$ cat config.mk
export PLATFORM = asap7
export DESIGN_NAME = gf2_poly_div_seq_flat
export DESIGN_NICKNAME = d
export VERILOG_FILES = /design/src/rtl/gf2_poly_div_seq_if.sv /design/src/rtl/gf2_poly_div_seq.sv /design/src/flat_wrapper.sv
export SDC_FILE = /design/constraint.sdc
export NUM_CORES = 1
export LEC_CHECK = 0
export BUFFER_PORTS_ARGS = -buffer_cell BUFx4_ASAP7_75t_R
export CORE_UTILIZATION = 54
export CORNER = TC
export CTS_CLUSTER_DIAMETER = 5
export DETAILED_ROUTE_END_ITERATION = 10
export PLACE_DENSITY = 0.87
export SLEW_MARGIN = 10
export SYNTH_ARGS = -nofsm -noshare
export SYNTH_HDL_FRONTEND = slang
export SYNTH_SLANG_ARGS = --single-unit
$ cat constraint.sdc
# times in ps, capacitances in fF
create_clock -name clk -period 455 [get_ports clk]
set_input_delay 91 -clock clk [delete_from_list [all_inputs] [get_ports clk]]
set_output_delay 91 -clock clk [all_outputs]
set_load 5 [all_outputs]
$ cat src/rtl/gf2_poly_div_seq_if.sv
// Request/response bundle for the sequential GF(2)[x] long divider.
// master drives operands and consumes results; slave is the divider.
interface gf2_poly_div_seq_if #(
   parameter int N = 32
);
   logic             in_valid;
   logic             in_ready;
   logic [2*N-2:0]   dividend;
   logic [N-1:0]     divisor;
   logic             out_valid;
   logic             out_ready;
   logic [2*N-2:0]   quotient;
   logic [N-2:0]     remainder;
   logic             div_zero;

   modport master (
      output in_valid,
      output dividend,
      output divisor,
      output out_ready,
      input  in_ready,
      input  out_valid,
      input  quotient,
      input  remainder,
      input  div_zero
   );

   modport slave (
      input  in_valid,
      input  dividend,
      input  divisor,
      input  out_ready,
      output in_ready,
      output out_valid,
      output quotient,
      output remainder,
      output div_zero
   );
endinterface

$ cat src/rtl/gf2_poly_div_seq.sv
// Sequential GF(2)[x] long divider, one quotient bit per cycle.
// Divisor is normalised so its top bit is set; remainder is shifted back.
module gf2_poly_div_seq #(
   parameter int N = 32
) (
   input  logic                clk,
   input  logic                rst,
   gf2_poly_div_seq_if.slave   bus
);
   localparam int QW = 2*N-1;
   localparam int RW = N-1;
   localparam int SW = $clog2(N);
   localparam int CW = $clog2(3*N-1);

   localparam logic [1:0] IDLE = 2'd0;
   localparam logic [1:0] DIV  = 2'd1;
   localparam logic [1:0] DONE = 2'd2;

   logic [1:0]    state;
   logic [QW-1:0] sreg;
   logic [RW-1:0] d_reg;
   logic [RW-1:0] r_reg;
   logic [QW-2:0] q_reg;
   logic [CW-1:0] cnt;
   logic [SW-1:0] s_reg;
   logic [QW-1:0] quot_q;
   logic [RW-1:0] rem_q;
   logic          dz_q;

   logic [SW-1:0] lz;
   logic [RW-1:0] d_low;
   logic [CW-1:0] cnt_init;
   logic [N-1:0]  t;
   logic          qb;
   logic [RW-1:0] r_nxt;
   logic [QW-1:0] q_nxt;

   // Highest set bit wins, giving the leading-zero count.
   always_comb begin
      lz = '0;
      for (int i = 0; i < N; i++) begin
         if (bus.divisor[i]) lz = SW'(N-1-i);
      end
   end

   // The normalised divisor's top bit is implicit, keep only the rest.
   assign d_low    = RW'(bus.divisor << lz);
   assign cnt_init = CW'(QW) + CW'(lz);

   assign t     = {r_reg, sreg[QW-1]};
   assign qb    = t[N-1];
   assign r_nxt = t[RW-1:0] ^ (qb ? d_reg : '0);
   assign q_nxt = {q_reg, qb};

   always_ff @(posedge clk) begin
      if (rst) begin
         state  <= IDLE;
         sreg   <= '0;
         d_reg  <= '0;
         r_reg  <= '0;
         q_reg  <= '0;
         cnt    <= '0;
         s_reg  <= '0;
         quot_q <= '0;
         rem_q  <= '0;
         dz_q   <= 1'b0;
      end else begin
         case (state)
            IDLE: begin
               if (bus.in_valid) begin
                  if (bus.divisor == '0) begin
                     quot_q <= '0;
                     rem_q  <= '0;
                     dz_q   <= 1'b1;
                     state  <= DONE;
                  end else begin
                     sreg  <= bus.dividend;
                     d_reg <= d_low;
                     s_reg <= lz;
                     r_reg <= '0;
                     q_reg <= '0;
                     cnt   <= cnt_init;
                     state <= DIV;
                  end
               end
            end
            DIV: begin
               sreg  <= {sreg[QW-2:0], 1'b0};
               r_reg <= r_nxt;
               q_reg <= q_nxt[QW-2:0];
               cnt   <= cnt - 1'b1;
               if (cnt == CW'(1)) begin
                  quot_q <= q_nxt;
                  rem_q  <= r_nxt >> s_reg;
                  dz_q   <= 1'b0;
                  state  <= DONE;
               end
            end
            DONE: begin
               if (bus.out_ready) state <= IDLE;
            end
            default: state <= IDLE;
         endcase
      end
   end

   assign bus.in_ready  = (state == IDLE);
   assign bus.out_valid = (state == DONE);
   assign bus.quotient  = quot_q;
   assign bus.remainder = rem_q;
   assign bus.div_zero  = dz_q;
endmodule
$ cat src/flat_wrapper.sv
// flat-port wrapper written by rule: the top's interface ports become plain ports
module gf2_poly_div_seq_flat 
#(
   parameter int N = 32
)
  (clk, rst, bus_in_valid, bus_dividend, bus_divisor, bus_out_ready, bus_in_ready, bus_out_valid, bus_quotient, bus_remainder, bus_div_zero);
  gf2_poly_div_seq_if #(.N(N)) bus_i ();
  input  logic clk;
  input  logic rst;
  input wire logic [$bits(bus_i.in_valid)-1:0] bus_in_valid;
  input wire logic [$bits(bus_i.dividend)-1:0] bus_dividend;
  input wire logic [$bits(bus_i.divisor)-1:0] bus_divisor;
  input wire logic [$bits(bus_i.out_ready)-1:0] bus_out_ready;
  output wire logic [$bits(bus_i.in_ready)-1:0] bus_in_ready;
  output wire logic [$bits(bus_i.out_valid)-1:0] bus_out_valid;
  output wire logic [$bits(bus_i.quotient)-1:0] bus_quotient;
  output wire logic [$bits(bus_i.remainder)-1:0] bus_remainder;
  output wire logic [$bits(bus_i.div_zero)-1:0] bus_div_zero;
  assign bus_i.in_valid = bus_in_valid;
  assign bus_i.dividend = bus_dividend;
  assign bus_i.divisor = bus_divisor;
  assign bus_i.out_ready = bus_out_ready;
  assign bus_in_ready = bus_i.in_ready;
  assign bus_out_valid = bus_i.out_valid;
  assign bus_quotient = bus_i.quotient;
  assign bus_remainder = bus_i.remainder;
  assign bus_div_zero = bus_i.div_zero;
  gf2_poly_div_seq #(.N(N)) u_core (.clk(clk), .rst(rst), .bus(bus_i));
endmodule
Word level (Yosys, flattened, before mapping)
Index checks and enable logic that the tools add are counted.

Word-level logic and storage cells: 93. Latch bits: 0. Memories: 0. RAM bits: 0. Register bits after elaboration: 296. Output and inout bits: 97. Input bits: 99. Memory bits (read-only): 0.

Div/mod/pow operators: 0. Equal/unequal tests: 8. Multipliers: 0. Bitwise operators: 2. Reductions and logical operators: 7. Add/subtract/negate cells: 2. Magnitude comparators: 0. Shift operators: 2. Mux-type cells: 62.

Operators by type and width (count): 63-bit 2-to-1 mux (5); 63-bit case mux with 2 select lines (2); 31-bit 2-to-1 mux (6); 5-bit 2-to-1 mux (32); 62-bit 2-to-1 mux (2); 31-bit case mux with 2 select lines (2); 62-bit case mux with 2 select lines (1); 32-bit logical NOT (1); 32-bit by 5-bit << shifter with 31-bit output (1); 31-bit by 5-bit >> shifter with 31-bit output (1); 31-bit bitwise XOR (1); 7-bit 2-to-1 mux (2); 7-bit case mux with 2 select lines (1); 3-bit AND reduction (3); 2-bit 2-to-1 mux (4); 6-bit by 5-bit adder with 7-bit output (first input constant) (1); 7-bit by 1-bit == test with 1-bit output (second input constant) (1); 7-bit by 1-bit subtractor with 7-bit output (second input constant) (1); 2-bit inequality test (second input constant) (3); 2-bit case mux with 3 select lines (1); 2-bit by 1-bit inequality test with 1-bit output (second input constant) (2); 4-bit AND reduction (1); 1-bit 2-to-1 mux (3); 2-bit by 1-bit == test with 1-bit output (second input constant) (1); other kinds (5) (5).

Logic depth before layout (Yosys ltp)
Gate-level depths: netlist of run 1.

Word-level depth: 36. Depth in mapped cells: 13.

Least setup slack after synthesis of run 1
No wires, ideal clock.

Path type: input to register. Start point: input bus_divisor[10]. End point: register u_core.d_reg[30]. Setup slack: 1.8 ps. Path buffers: 2. Required time: 449.3 ps. Data arrival time: 447.5 ps. Cell stages on the path: 12. Library setup time: 5.7 ps. Cells stage by stage: BUFx2 > NOR2x1 > OA211x2 > OR5x1 > AOI21x1 > OAI21x1 > BUFx4f > OR3x1 > OA211x2 > AO222x2 > AO221x1 > OA21x2.

Cells in the longest elaborated chain, start to end: 23.

Ends and longest elaborated chain: start: declaration (RTL line flat_wrapper.sv:12) `input wire logic [$bits(bus_i.divisor)-1:0] bus_divisor;`; 5-bit 2-to-1 mux (22 in series) (RTL line gf2_poly_div_seq.sv:42) `if (bus.divisor[i]) lz = SW'(N-1-i);`; 32-bit by 5-bit << shifter with 31-bit output (RTL line gf2_poly_div_seq.sv:47) `assign d_low = RW'(bus.divisor << lz);`; end signal: assignment (RTL line gf2_poly_div_seq.sv:78) `d_reg <= d_low;`; end: declaration (RTL line gf2_poly_div_seq.sv:21) `logic [RW-1:0] d_reg;`.

Several ways; a longest one is shown, not always the timed one. A chain may end at the register's enable or synchronous reset.

Worst setup path in the final report of run 1
Start point: register u_core.r_reg[30]. End point: register u_core.rem_q[4] (netlist: u_core.bus.remainder[4]).

Cells in the longest elaborated chain, start to end: 5.

Ends and longest elaborated chain: start: declaration (RTL line gf2_poly_div_seq.sv:22) `logic [RW-1:0] r_reg;`; start signal: assignment (RTL line gf2_poly_div_seq.sv:89) `r_reg <= r_nxt;`; 31-bit 2-to-1 mux (RTL line gf2_poly_div_seq.sv:52) `assign r_nxt = t[RW-1:0] ^ (qb ? d_reg : '0);`; 31-bit bitwise XOR (RTL line gf2_poly_div_seq.sv:52); 31-bit by 5-bit >> shifter with 31-bit output (RTL line gf2_poly_div_seq.sv:94) `rem_q <= r_nxt >> s_reg;`; 31-bit 2-to-1 mux (RTL line gf2_poly_div_seq.sv:92) `if (cnt == CW'(1)) begin`; 31-bit case mux with 2 select lines (RTL line gf2_poly_div_seq.sv:68) `case (state)`; end signal: assignment (RTL line gf2_poly_div_seq.sv:94); end: declaration (RTL line gf2_poly_div_seq.sv:27) `logic [RW-1:0] rem_q;`.

No other way between the ends. The select of a mux whose other input is x is not followed.

==> results of run 1 <==
## cells in the mapped netlist (4+ instances only)
master	number
DFFHQNx1	296
OR4x1	13
INVx1	179
NOR2x1	52
OR2x2	30
AOI21x1	20
AO221x1	14
BUFx2	185
AND2x2	153
OAI21x1	73
NAND2x1	91
OA21x2	136
OAI22x1	4
AO211x2	24
AO32x1	58
AO22x1	23
AOI211x1	129
AO21x1	112
XNOR2x2	28
AND3x1	72
OR3x1	46
OA211x2	185
## power breakdown
part	leakage [nW]	internal, mW	total [mW]	switching [mW]
sequential	66.2	0.911	0.971	0.0597
clock	23.8	0.628	1.04	0.413
combinational	185	0.337	0.724	0.387
total	275	1.88	2.74	0.860
## how the worst max path moves through the flow
stage / end / slack, ps / cells after the start
6_report: u_core.bus.remainder[4] / 39 / 12
5_1_grt: u_core.bus.remainder[9] / 36 / 12
4_1_cts: u_core.bus.remainder[9] / 53 / 12
3_5_place_dp: u_core.d_reg[25] / -23 / 13
3_3_place_gp: u_core.d_reg[27] / -21 / 14
2_1_floorplan: u_core.d_reg[30] / 2 / 12
## logic make-up (layout without fill, tap and decap cells)
group,Yosys count,in the layout,synth area share
AOI/OAI and AO/OA,788,788,0.390
buffers and inverters,368,551,0.0864
DFF,296,296,0.343
xor gates and xnor gates,28,28,0.0178
and+or+nand+nor,464,464,0.163
## layout make-up
class	count	area, sq um	area share
clock inverter	25	5.18	0.0177
clock buffer	42	12.6	0.0432
timing repair buffer	305	31.6	0.108
inverter	179	7.86	0.0269
sequential	296	86.3	0.296
multi-input combinational	1280	144	0.492
tap	158	4.61	0.0158
## metal layers
metal	share of wire	vias to the layer above	GRT usage
M4	0.11	192	0.0293
M3	0.49	1261	0.231
M2	0.36	10300	0.270
M5	0.036	0	0.0294
M6	0	0	0
M7	0	-	0
M1	-	7277	-
## cell usage in the layout (no fill, tap or decap), types with 72 or more instances in the layout
master,netlist,final
AND3x1,72,72
AOI211x1,129,129
OA211x2,185,185
BUFx4,0,194
DFFHQNx1,296,295
AO21x1,112,111
OAI21x1,73,73
AND2x2,153,153
BUFx3,1,76
INVx1,179,178
OA21x2,136,136
NAND2x1,91,91
## through the flow
step / instances / setup TNS [ps] / power (mW) / setup WS, ps
floorplan: 1944 / 0 / 1.57 / 1.78
global route: 2285 / 0 / 2.80 / 36.3
detailed placement: 2218 / -453 / 1.71 / -22.9
CTS: 2285 / 0 / 2.74 / 52.8
finish: 2285 / 0 / 2.74 / 38.5
global placement: 2218 / -361 / 1.70 / -21.0
## critical path, cell delays in order (launching register included)
cell	delay [ps]
DFFHQNx2	58
BUFx6f	32
NOR2x1	26
XNOR2x2	43
AND2x2	22
OR3x1	31
OA211x2	37
AO21x1	23
AND2x2	19
AO21x1	22
AO22x1	26
AO21x1	22
AND2x2	19
==> qor.csv, run 1 <==
metric;value;unit
nets;2198;
rows;79;
drt_iter0_markers;742;
gp_congestion;0.623;
cp_max_fo;38;
grt_overflow_total;0;
syn_inst;1944;
cts_htree_levels;2;
syn_nets;2043;
post-cts-setup-buffer-count;0;
cts_resized;0;
boundaryPins;196;
post_dp_cell_area;274;sq um
max-vdd-ir-drop;0.00650;V
regToRegSetupSlack;39;ps
wl_m4;608;um
vias_per_cell;8.31;
tritoncts;built;
syn_area;252;sq um
setup_viol;0;
powerDensity;9380;mW/mm^2
yosysWarnings;1;
status;completed;
grt_max_degree;106;
layout-drive-gt1-share;0.441;
ys_top_cells_by_area;DFFHQNx1 34%, AOI211x1 9.0%, OA211x2 8.6%;
post-route-util;0.635;
grt_pass1_wl;8640;um
whs;30.4;ps
startpoint;u_core.r_reg[30];
hold_depth;2;
numPortBuffers;195;
yosysUniqueCellTypes;31;
wirelength;5440;um
ant_nets;0;
core-area;460;sq um
clockBufferDepth;3;
drc;0;
leakagePower;275;nW
cp-end-kind;register;
critPathLaunchType;register;
cts_hold_buf;0;
clock.fmax;2.40;GHz
die_height;23.6;um
finalHoldViolCount;0;
rsz0062_at_grt;false;
hpwlAfterDp;3870;um
hp-class;input port to register;
period_needed;416;ps
initial_core_util;0.548;
avgSynthCellArea;0.129;sq um
synth_seq_area_share;0.343;
cp.required;538;ps
wl_m3;2670;um
r2r_end;u_core.bus.remainder[4];
path_clk_slew;13;ps
min_period_over_period;0.915;
wire_per_inst;2.38;um
yosysTopAreaCell;DFFHQNx1;
dieArea;556;sq um
vias;19000;
clockRootBuffer;BUFx8;
fillCellCount;2079;
maxCapViolCount;0;
fin_skew;10.9;ps
synth-async-reset-ratio;0;
antenna_cells;0;
cts_inserted_buffers;37;
syn_to_final_growth;15.9;%
ys_seq_elements;296;
reg2reg_from;u_core.r_reg[30];
worstSetupPathType;register to register;
grt_usage;0.115;
worst_slew_pin_slew;240;ps
die_x;23.6;um
cts.sink_count;296;
final_cell_area;292;sq um
ys.flop_type;DFFHQNx1;
drt-pass1-iter-count;4;
relSlewSlack;0.249;
arrival;500;ps
grt_pass1_vias;17300;
hp-start;rst;
synth_top_area_share;0.343;
r2r_cells;12;
clock_latency;93;ps
whs_endpoint;u_core.sreg[33];
final_max_slew_viol_count;0;
m2_length;1970;um
Note: power is estimated with default switching activity, not from simulation.
==> inputs of run 2 (changes only) <==
--- a/config.mk
+++ b/config.mk
@@ -6,7 +6,7 @@
 export NUM_CORES = 1
 export LEC_CHECK = 0
 export BUFFER_PORTS_ARGS = -buffer_cell BUFx4_ASAP7_75t_R
-export CORE_UTILIZATION = 54
+export CORE_UTILIZATION = 56
 export CORNER = TC
 export CTS_CLUSTER_DIAMETER = 5
 export DETAILED_ROUTE_END_ITERATION = 10
==> constraint.sdc (replaced) <==
# times in ps, capacitances in fF
create_clock -name clk -period 540 [get_ports clk]
set_input_delay 108 -clock clk [delete_from_list [all_inputs] [get_ports clk]]
set_output_delay 108 -clock clk [all_outputs]
set_load 5 [all_outputs]
==> qor.csv, run 2 (synthesized netlist as in run 1, its figures left out) <==
metric;value;unit
status;finished, violations left;
violations;max-slew violations;
rsz0062_at_grt;false;
reg2reg_from;u_core.r_reg[30];
cts_htree_levels;2;
layout-drive-gt1-share;0.423;
drt_iter0_markers;704;
boundaryPins;196;
setup_viol;0;
numPortBuffers;195;
worst_slew_pin_slew;398;ps
wirelength;5270;um
cp_max_fo;80;
initial_core_util;0.565;
min_period_over_period;0.827;
post_dp_cell_area;267;sq um
grt_usage;0.115;
layout_commonest_cell;DFFHQNx1;
cp.required;621;ps
clock_latency;105;ps
whs_endpoint;u_core.state[1];
hold_depth;3;
core-area;446;sq um
gp_congestion;0.616;
fillCellCount;2167;
clock.fmax;2.24;GHz
vias;18600;
finalHoldViolCount;0;
hp-start;bus_out_ready;
path_clk_slew;15;ps
grt_max_degree;169;
maxCapViolCount;0;
clockRootBuffer;BUFx4;
cts.sink_count;296;
ant_nets;0;
die_x;23.2;um
relSlewSlack;-0.244;
period_needed;447;ps
wire_per_inst;2.38;um
max-vdd-ir-drop;0.00416;V
worstSetupPathType;input port to register;
layout.cells.non_filler;2217;
drt-pass1-iter-count;6;
r2r_cells;11;
arrival;528;ps
cts_resized;0;
cp-end-kind;register;
nets;2132;
critPathLaunchType;input port;
cts_inserted_buffers;39;
r2r_end;u_core.bus.remainder[12];
fin_skew;10.2;ps
syn_to_final_growth;10.4;%
final_cell_area;278;sq um
final_max_slew_viol_count;92;
tritoncts;built;
fin_setup_tns;0;ps
drc;0;
die_height;23.2;um
clockBufferDepth;3;
regToRegSetupSlack;94;ps
cts_hold_buf;0;
grt_pass1_vias;16400;
place_inst;2147;
leakagePower;254;nW
grt_pass1_wl;8320;um
dieArea;538;sq um
hpwlAfterDp;3690;um
antenna_cells;0;
rows;78;
hp-class;input port to register;
post-cts-setup-buffer-count;0;
vias_per_cell;8.38;
powerDensity;7100;mW/mm^2
layout_common_cells;295 x DFFHQNx1, 199 x BUFx4, 185 x OA211x2, 178 x INVx1, 153 x AND2x2;
grt_overflow_total;0;
-- run 2: cell count changes in the layout (fill, tap and decap cells not counted), moves of 5 or more --
cell,previous run,this run
INVx5,5,0
BUFx3,76,21
BUFx6f,33,17
BUFx16f,33,0
BUFx8,5,34
BUFx4f,0,6
BUFx2,1,10
BUFx4,194,199
-- run 2: layout make-up --
cell class                 count  area (sq um)  area share
clock buffer                  59          8.94      0.0322
clock inverter                10          1.33     0.00477
inverter                     179          7.86      0.0283
multi-input combinational   1280           144       0.517
sequential                   296          86.3       0.311
tap                          156          4.55      0.0164
timing repair buffer         237          25.3      0.0910
-- run 2: power breakdown --
part | internal [mW] | switching (mW)
logic | 0.270 | 0.319
registers | 0.764 | 0.0506
clock network | 0.318 | 0.250
total | 1.35 | 0.620
-- run 2: worst max path at each step --
stage,startpoint,end,slack (ps)
global route,u_core.r_reg[30],u_core.bus.remainder[5],89
finish,bus_divisor[30],u_core.q_reg[34],93
detailed placement,bus_divisor[4],u_core.d_reg[30],18
global placement,bus_divisor[4],u_core.d_reg[30],24
floorplan,bus_divisor[10],u_core.d_reg[30],70
CTS,u_core.r_reg[30],u_core.bus.remainder[5],99
-- run 2: per-layer routing --
| layer | vias up | routed length, um | track usage |
|---|---|---|---|
| M6 | 0 | 1 | 0 |
| M2 | 9971 | 1960 | 0.285 |
| M5 | 2 | 161 | 0.0231 |
| M7 | - | 0 | 0 |
| M1 | 7145 | - | - |
| M4 | 166 | 602 | 0.0304 |
| M3 | 1294 | 2550 | 0.224 |
-- run 2: through the flow --
stage / power (mW) / utilization / setup slack [ps] / hold slack (ps)
detailed placement: 1.42 / 0.599 / 18.1 / 57.0
floorplan: 1.32 / - / 69.8 / 55.4
global route: 2.03 / 0.623 / 88.6 / 34.4
global placement: 1.41 / 0.599 / 24.1 / 57.0
CTS: 1.97 / 0.623 / 99.2 / 38.3
finish: 1.97 / 0.623 / 93.2 / 44.3
-- run 2: critical path, stage by stage --
cell      delay, ps
BUFx4            26
OR2x2            27
OR3x1            39
NOR2x1           27
AND3x1           34
AND3x1           37
AOI21x1          26
BUFx6f           38
BUFx6f           60
OA21x2           29
AOI211x1         18
==> inputs of run 3 (changes only) <==
--- a/config.mk
+++ b/config.mk
@@ -5,6 +5,7 @@
 export SDC_FILE = /design/constraint.sdc
 export NUM_CORES = 1
 export LEC_CHECK = 0
+export ABC_AREA = 1
 export BUFFER_PORTS_ARGS = -buffer_cell BUFx4_ASAP7_75t_R
 export CORE_UTILIZATION = 56
 export CORNER = TC
==> constraint.sdc (replaced) <==
# times in ps, capacitances in fF
create_clock -name clk -period 440 [get_ports clk]
set_input_delay 88 -clock clk [delete_from_list [all_inputs] [get_ports clk]]
set_output_delay 88 -clock clk [all_outputs]
set_load 5 [all_outputs]
==> qor.csv, run 3 <==
metric;value;unit
drt-pass1-iter-count;4;
period_needed;443;ps
ys.flop_type;DFFHQNx1;
yosysTopAreaCell;DFFHQNx1;
worst_slew_pin_slew;221;ps
relSlewSlack;0.308;
antenna_cells;0;
regToRegSetupSlack;16;ps
setup_slack;-3.49;ps
layout_common_cells;334 x INVx1, 295 x DFFHQNx1, 279 x AO21x1, 190 x BUFx4, 173 x AOI21x1;
finalHoldViolCount;0;
die_x;23.8;um
numPortBuffers;195;
fillCellCount;2148;
path_buf_inv;5;
hp-class;input port to register;
synth_seq_area_share;0.325;
fin_setup_tns;-3.49;ps
synth_most_common_cell;INVx1;
cp_max_fo;20;
syn_to_final_growth;19.2;%
hp-start;bus_dividend[26];
cts_htree_levels;2;
syn_inst;2316;
r2r_cells;13;
rows;80;
hpwlAfterDp;4230;um
grt_pass1_vias;18900;
crit_path_max_incr_delay;33;ps
cts_inserted_buffers;37;
gp_congestion;0.606;
synth-async-reset-ratio;0;
clockRootBuffer;BUFx8;
reg2reg_from;u_core.r_reg[30];
fin_skew;9.69;ps
status;finished, violations left;
rsz0062_at_grt;true;
die_height;23.8;um
critPathMostFrequentCell;AOI21x1;
dieArea;565;sq um
cp_top_family;compound AO/OA/AOI/OAI gates;
layout-drive-gt1-share;0.369;
grt_usage;0.123;
avgSynthCellArea;0.115;sq um
vias;21100;
critPathLaunchType;input port;
worstSetupPathType;input port to register;
r2r_end;u_core.bus.remainder[2];
setup_viol;1;
arrival;507;ps
path_clk_slew;14;ps
layout_commonest_cell;INVx1;
maxCapViolCount;0;
core-area;469;sq um
post-route-util;0.674;
final_cell_area;316;sq um
ys_top_cells_by_count;344 x INVx1, 296 x DFFHQNx1, 279 x AO21x1, 173 x AOI21x1, 171 x OA21x2;
violations;negative setup slack;
vias_per_cell;7.69;
power;2.79;mW
leakagePower;309;nW
hold_depth;3;
powerDensity;8810;mW/mm^2
whs;46.3;ps
whs_endpoint;u_core.sreg[26];
wire_per_inst;2.17;um
nets;2654;
max-vdd-ir-drop;0.00813;V
cts.sink_count;296;
grt_pass1_wl;9330;um
clock.fmax;2.25;GHz
drc;0;
grt_max_degree;110;
ys_top_cells_by_area;DFFHQNx1 33%, AO21x1 9.2%, AOI21x1 7.6%;
grt_overflow_total;0;
clockBufferDepth;3;
min_period_over_period;1.01;
tritoncts;built;
post_dp_cell_area;292;sq um
synth_top_area_share;0.325;
yosysUniqueCellTypes;38;
crit_slowest_cell;OA211x2;
clock_latency;92;ps
path_cells;BUFx12f -> BUFx3 -> NOR2x2 -> OA211x2 -> OA211x2 -> OA211x2 -> OA211x2 -> OAI21x1 -> AOI21x1 -> OR3x1 -> AOI21x1 -> BUFx6f -> INVx11 -> BUFx6f -> AOI21x1 -> OAI21x1 -> NAND2x1 -> AOI21x1 -> AND2x2 -> AOI21x1;
initial_core_util;0.566;
syn_nets;2415;
ys_seq_elements;296;
drt_iter0_markers;418;
yosysWarnings;1;
cp.required;504;ps
boundaryPins;196;
cp-end-kind;register;
final_max_slew_viol_count;0;
syn_area;265;sq um
wirelength;5970;um
ant_nets;0;
[run 3: cell count changes after synthesis, sizes merged, moves of 24 or more]
cell	before	now
INV	179	350
AOI21	20	173
OA211	185	93
NAND2	91	146
AO211	24	0
NOR2	52	134
AO21	112	279
OA21	136	171
XNOR2	28	0
AOI211	129	1
AND3	72	98
[run 3: tightest hold or removal path: stages]
cell and delay (ps):
BUFx4 22, AO21x1 20, OA21x2 22
[run 3: how the worst max path moves through the flow]
| stage | from | end | cells after the start |
|---|---|---|---|
| floorplan | bus_divisor[0] | u_core.d_reg[22] | 20 |
| global placement | bus_divisor[1] | u_core.d_reg[26] | 26 |
| detailed placement | bus_divisor[0] | u_core.d_reg[30] | 25 |
| CTS | bus_divisor[0] | u_core.d_reg[29] | 25 |
| global route | bus_divisor[1] | u_core.d_reg[17] | 26 |
| finish | bus_divisor[1] | u_core.d_reg[26] | 20 |
[run 3: final cells by class]
cell class / instances / area (sq um) / share of cell area
clock inverters: 16 / 4.52 / 0.0143
well taps: 160 / 4.67 / 0.0148
clock buffers: 52 / 14.5 / 0.0458
multi-input cells: 1486 / 150 / 0.476
flip-flops and latches: 296 / 86.3 / 0.273
repair buffers: 384 / 39.9 / 0.126
inverters: 350 / 15.9 / 0.0502
[run 3: per-stage QoR]
step / cells / setup WS [ps]
final: 2744 / -3.49
after global routing: 2744 / -9.02
after CTS: 2713 / 2.49
after detailed placement: 2645 / -84.5
after global placement: 2645 / -76.0
after floorplan: 2316 / -45.7
[run 3: cell families after synthesis]
family / after synthesis / synth area share
flip-flops: 296 / 0.325
buffers and inverters: 534 / 0.114
XOR/XNOR: 21 / 0.0127
AND/OR/NAND/NOR: 590 / 0.201
AO/OA/AOI/OAI: 875 / 0.347
[run 3: layer usage]
layer	wire length, um	track usage	vias up
M7	0	0	-
M6	2	0	0
M5	140	0.0225	3
M4	746	0.0314	151
M3	2960	0.247	1501
M2	2110	0.296	11300
M1	-	-	8174
[run 3: report_power, final]
part	total, mW	switching, mW	internal (mW)
combinational	0.734	0.402	0.332
sequential	0.926	0.0295	0.896
clock	1.13	0.408	0.719
total	2.79	0.839	1.95
[run 3: what timing repair did]
action                                  4_1_cts  5_1_grt
gates resized for setup                       0       59
endpoints found under the setup margin        0       22
setup buffers                                 0       27
hold buffers                                  0        0
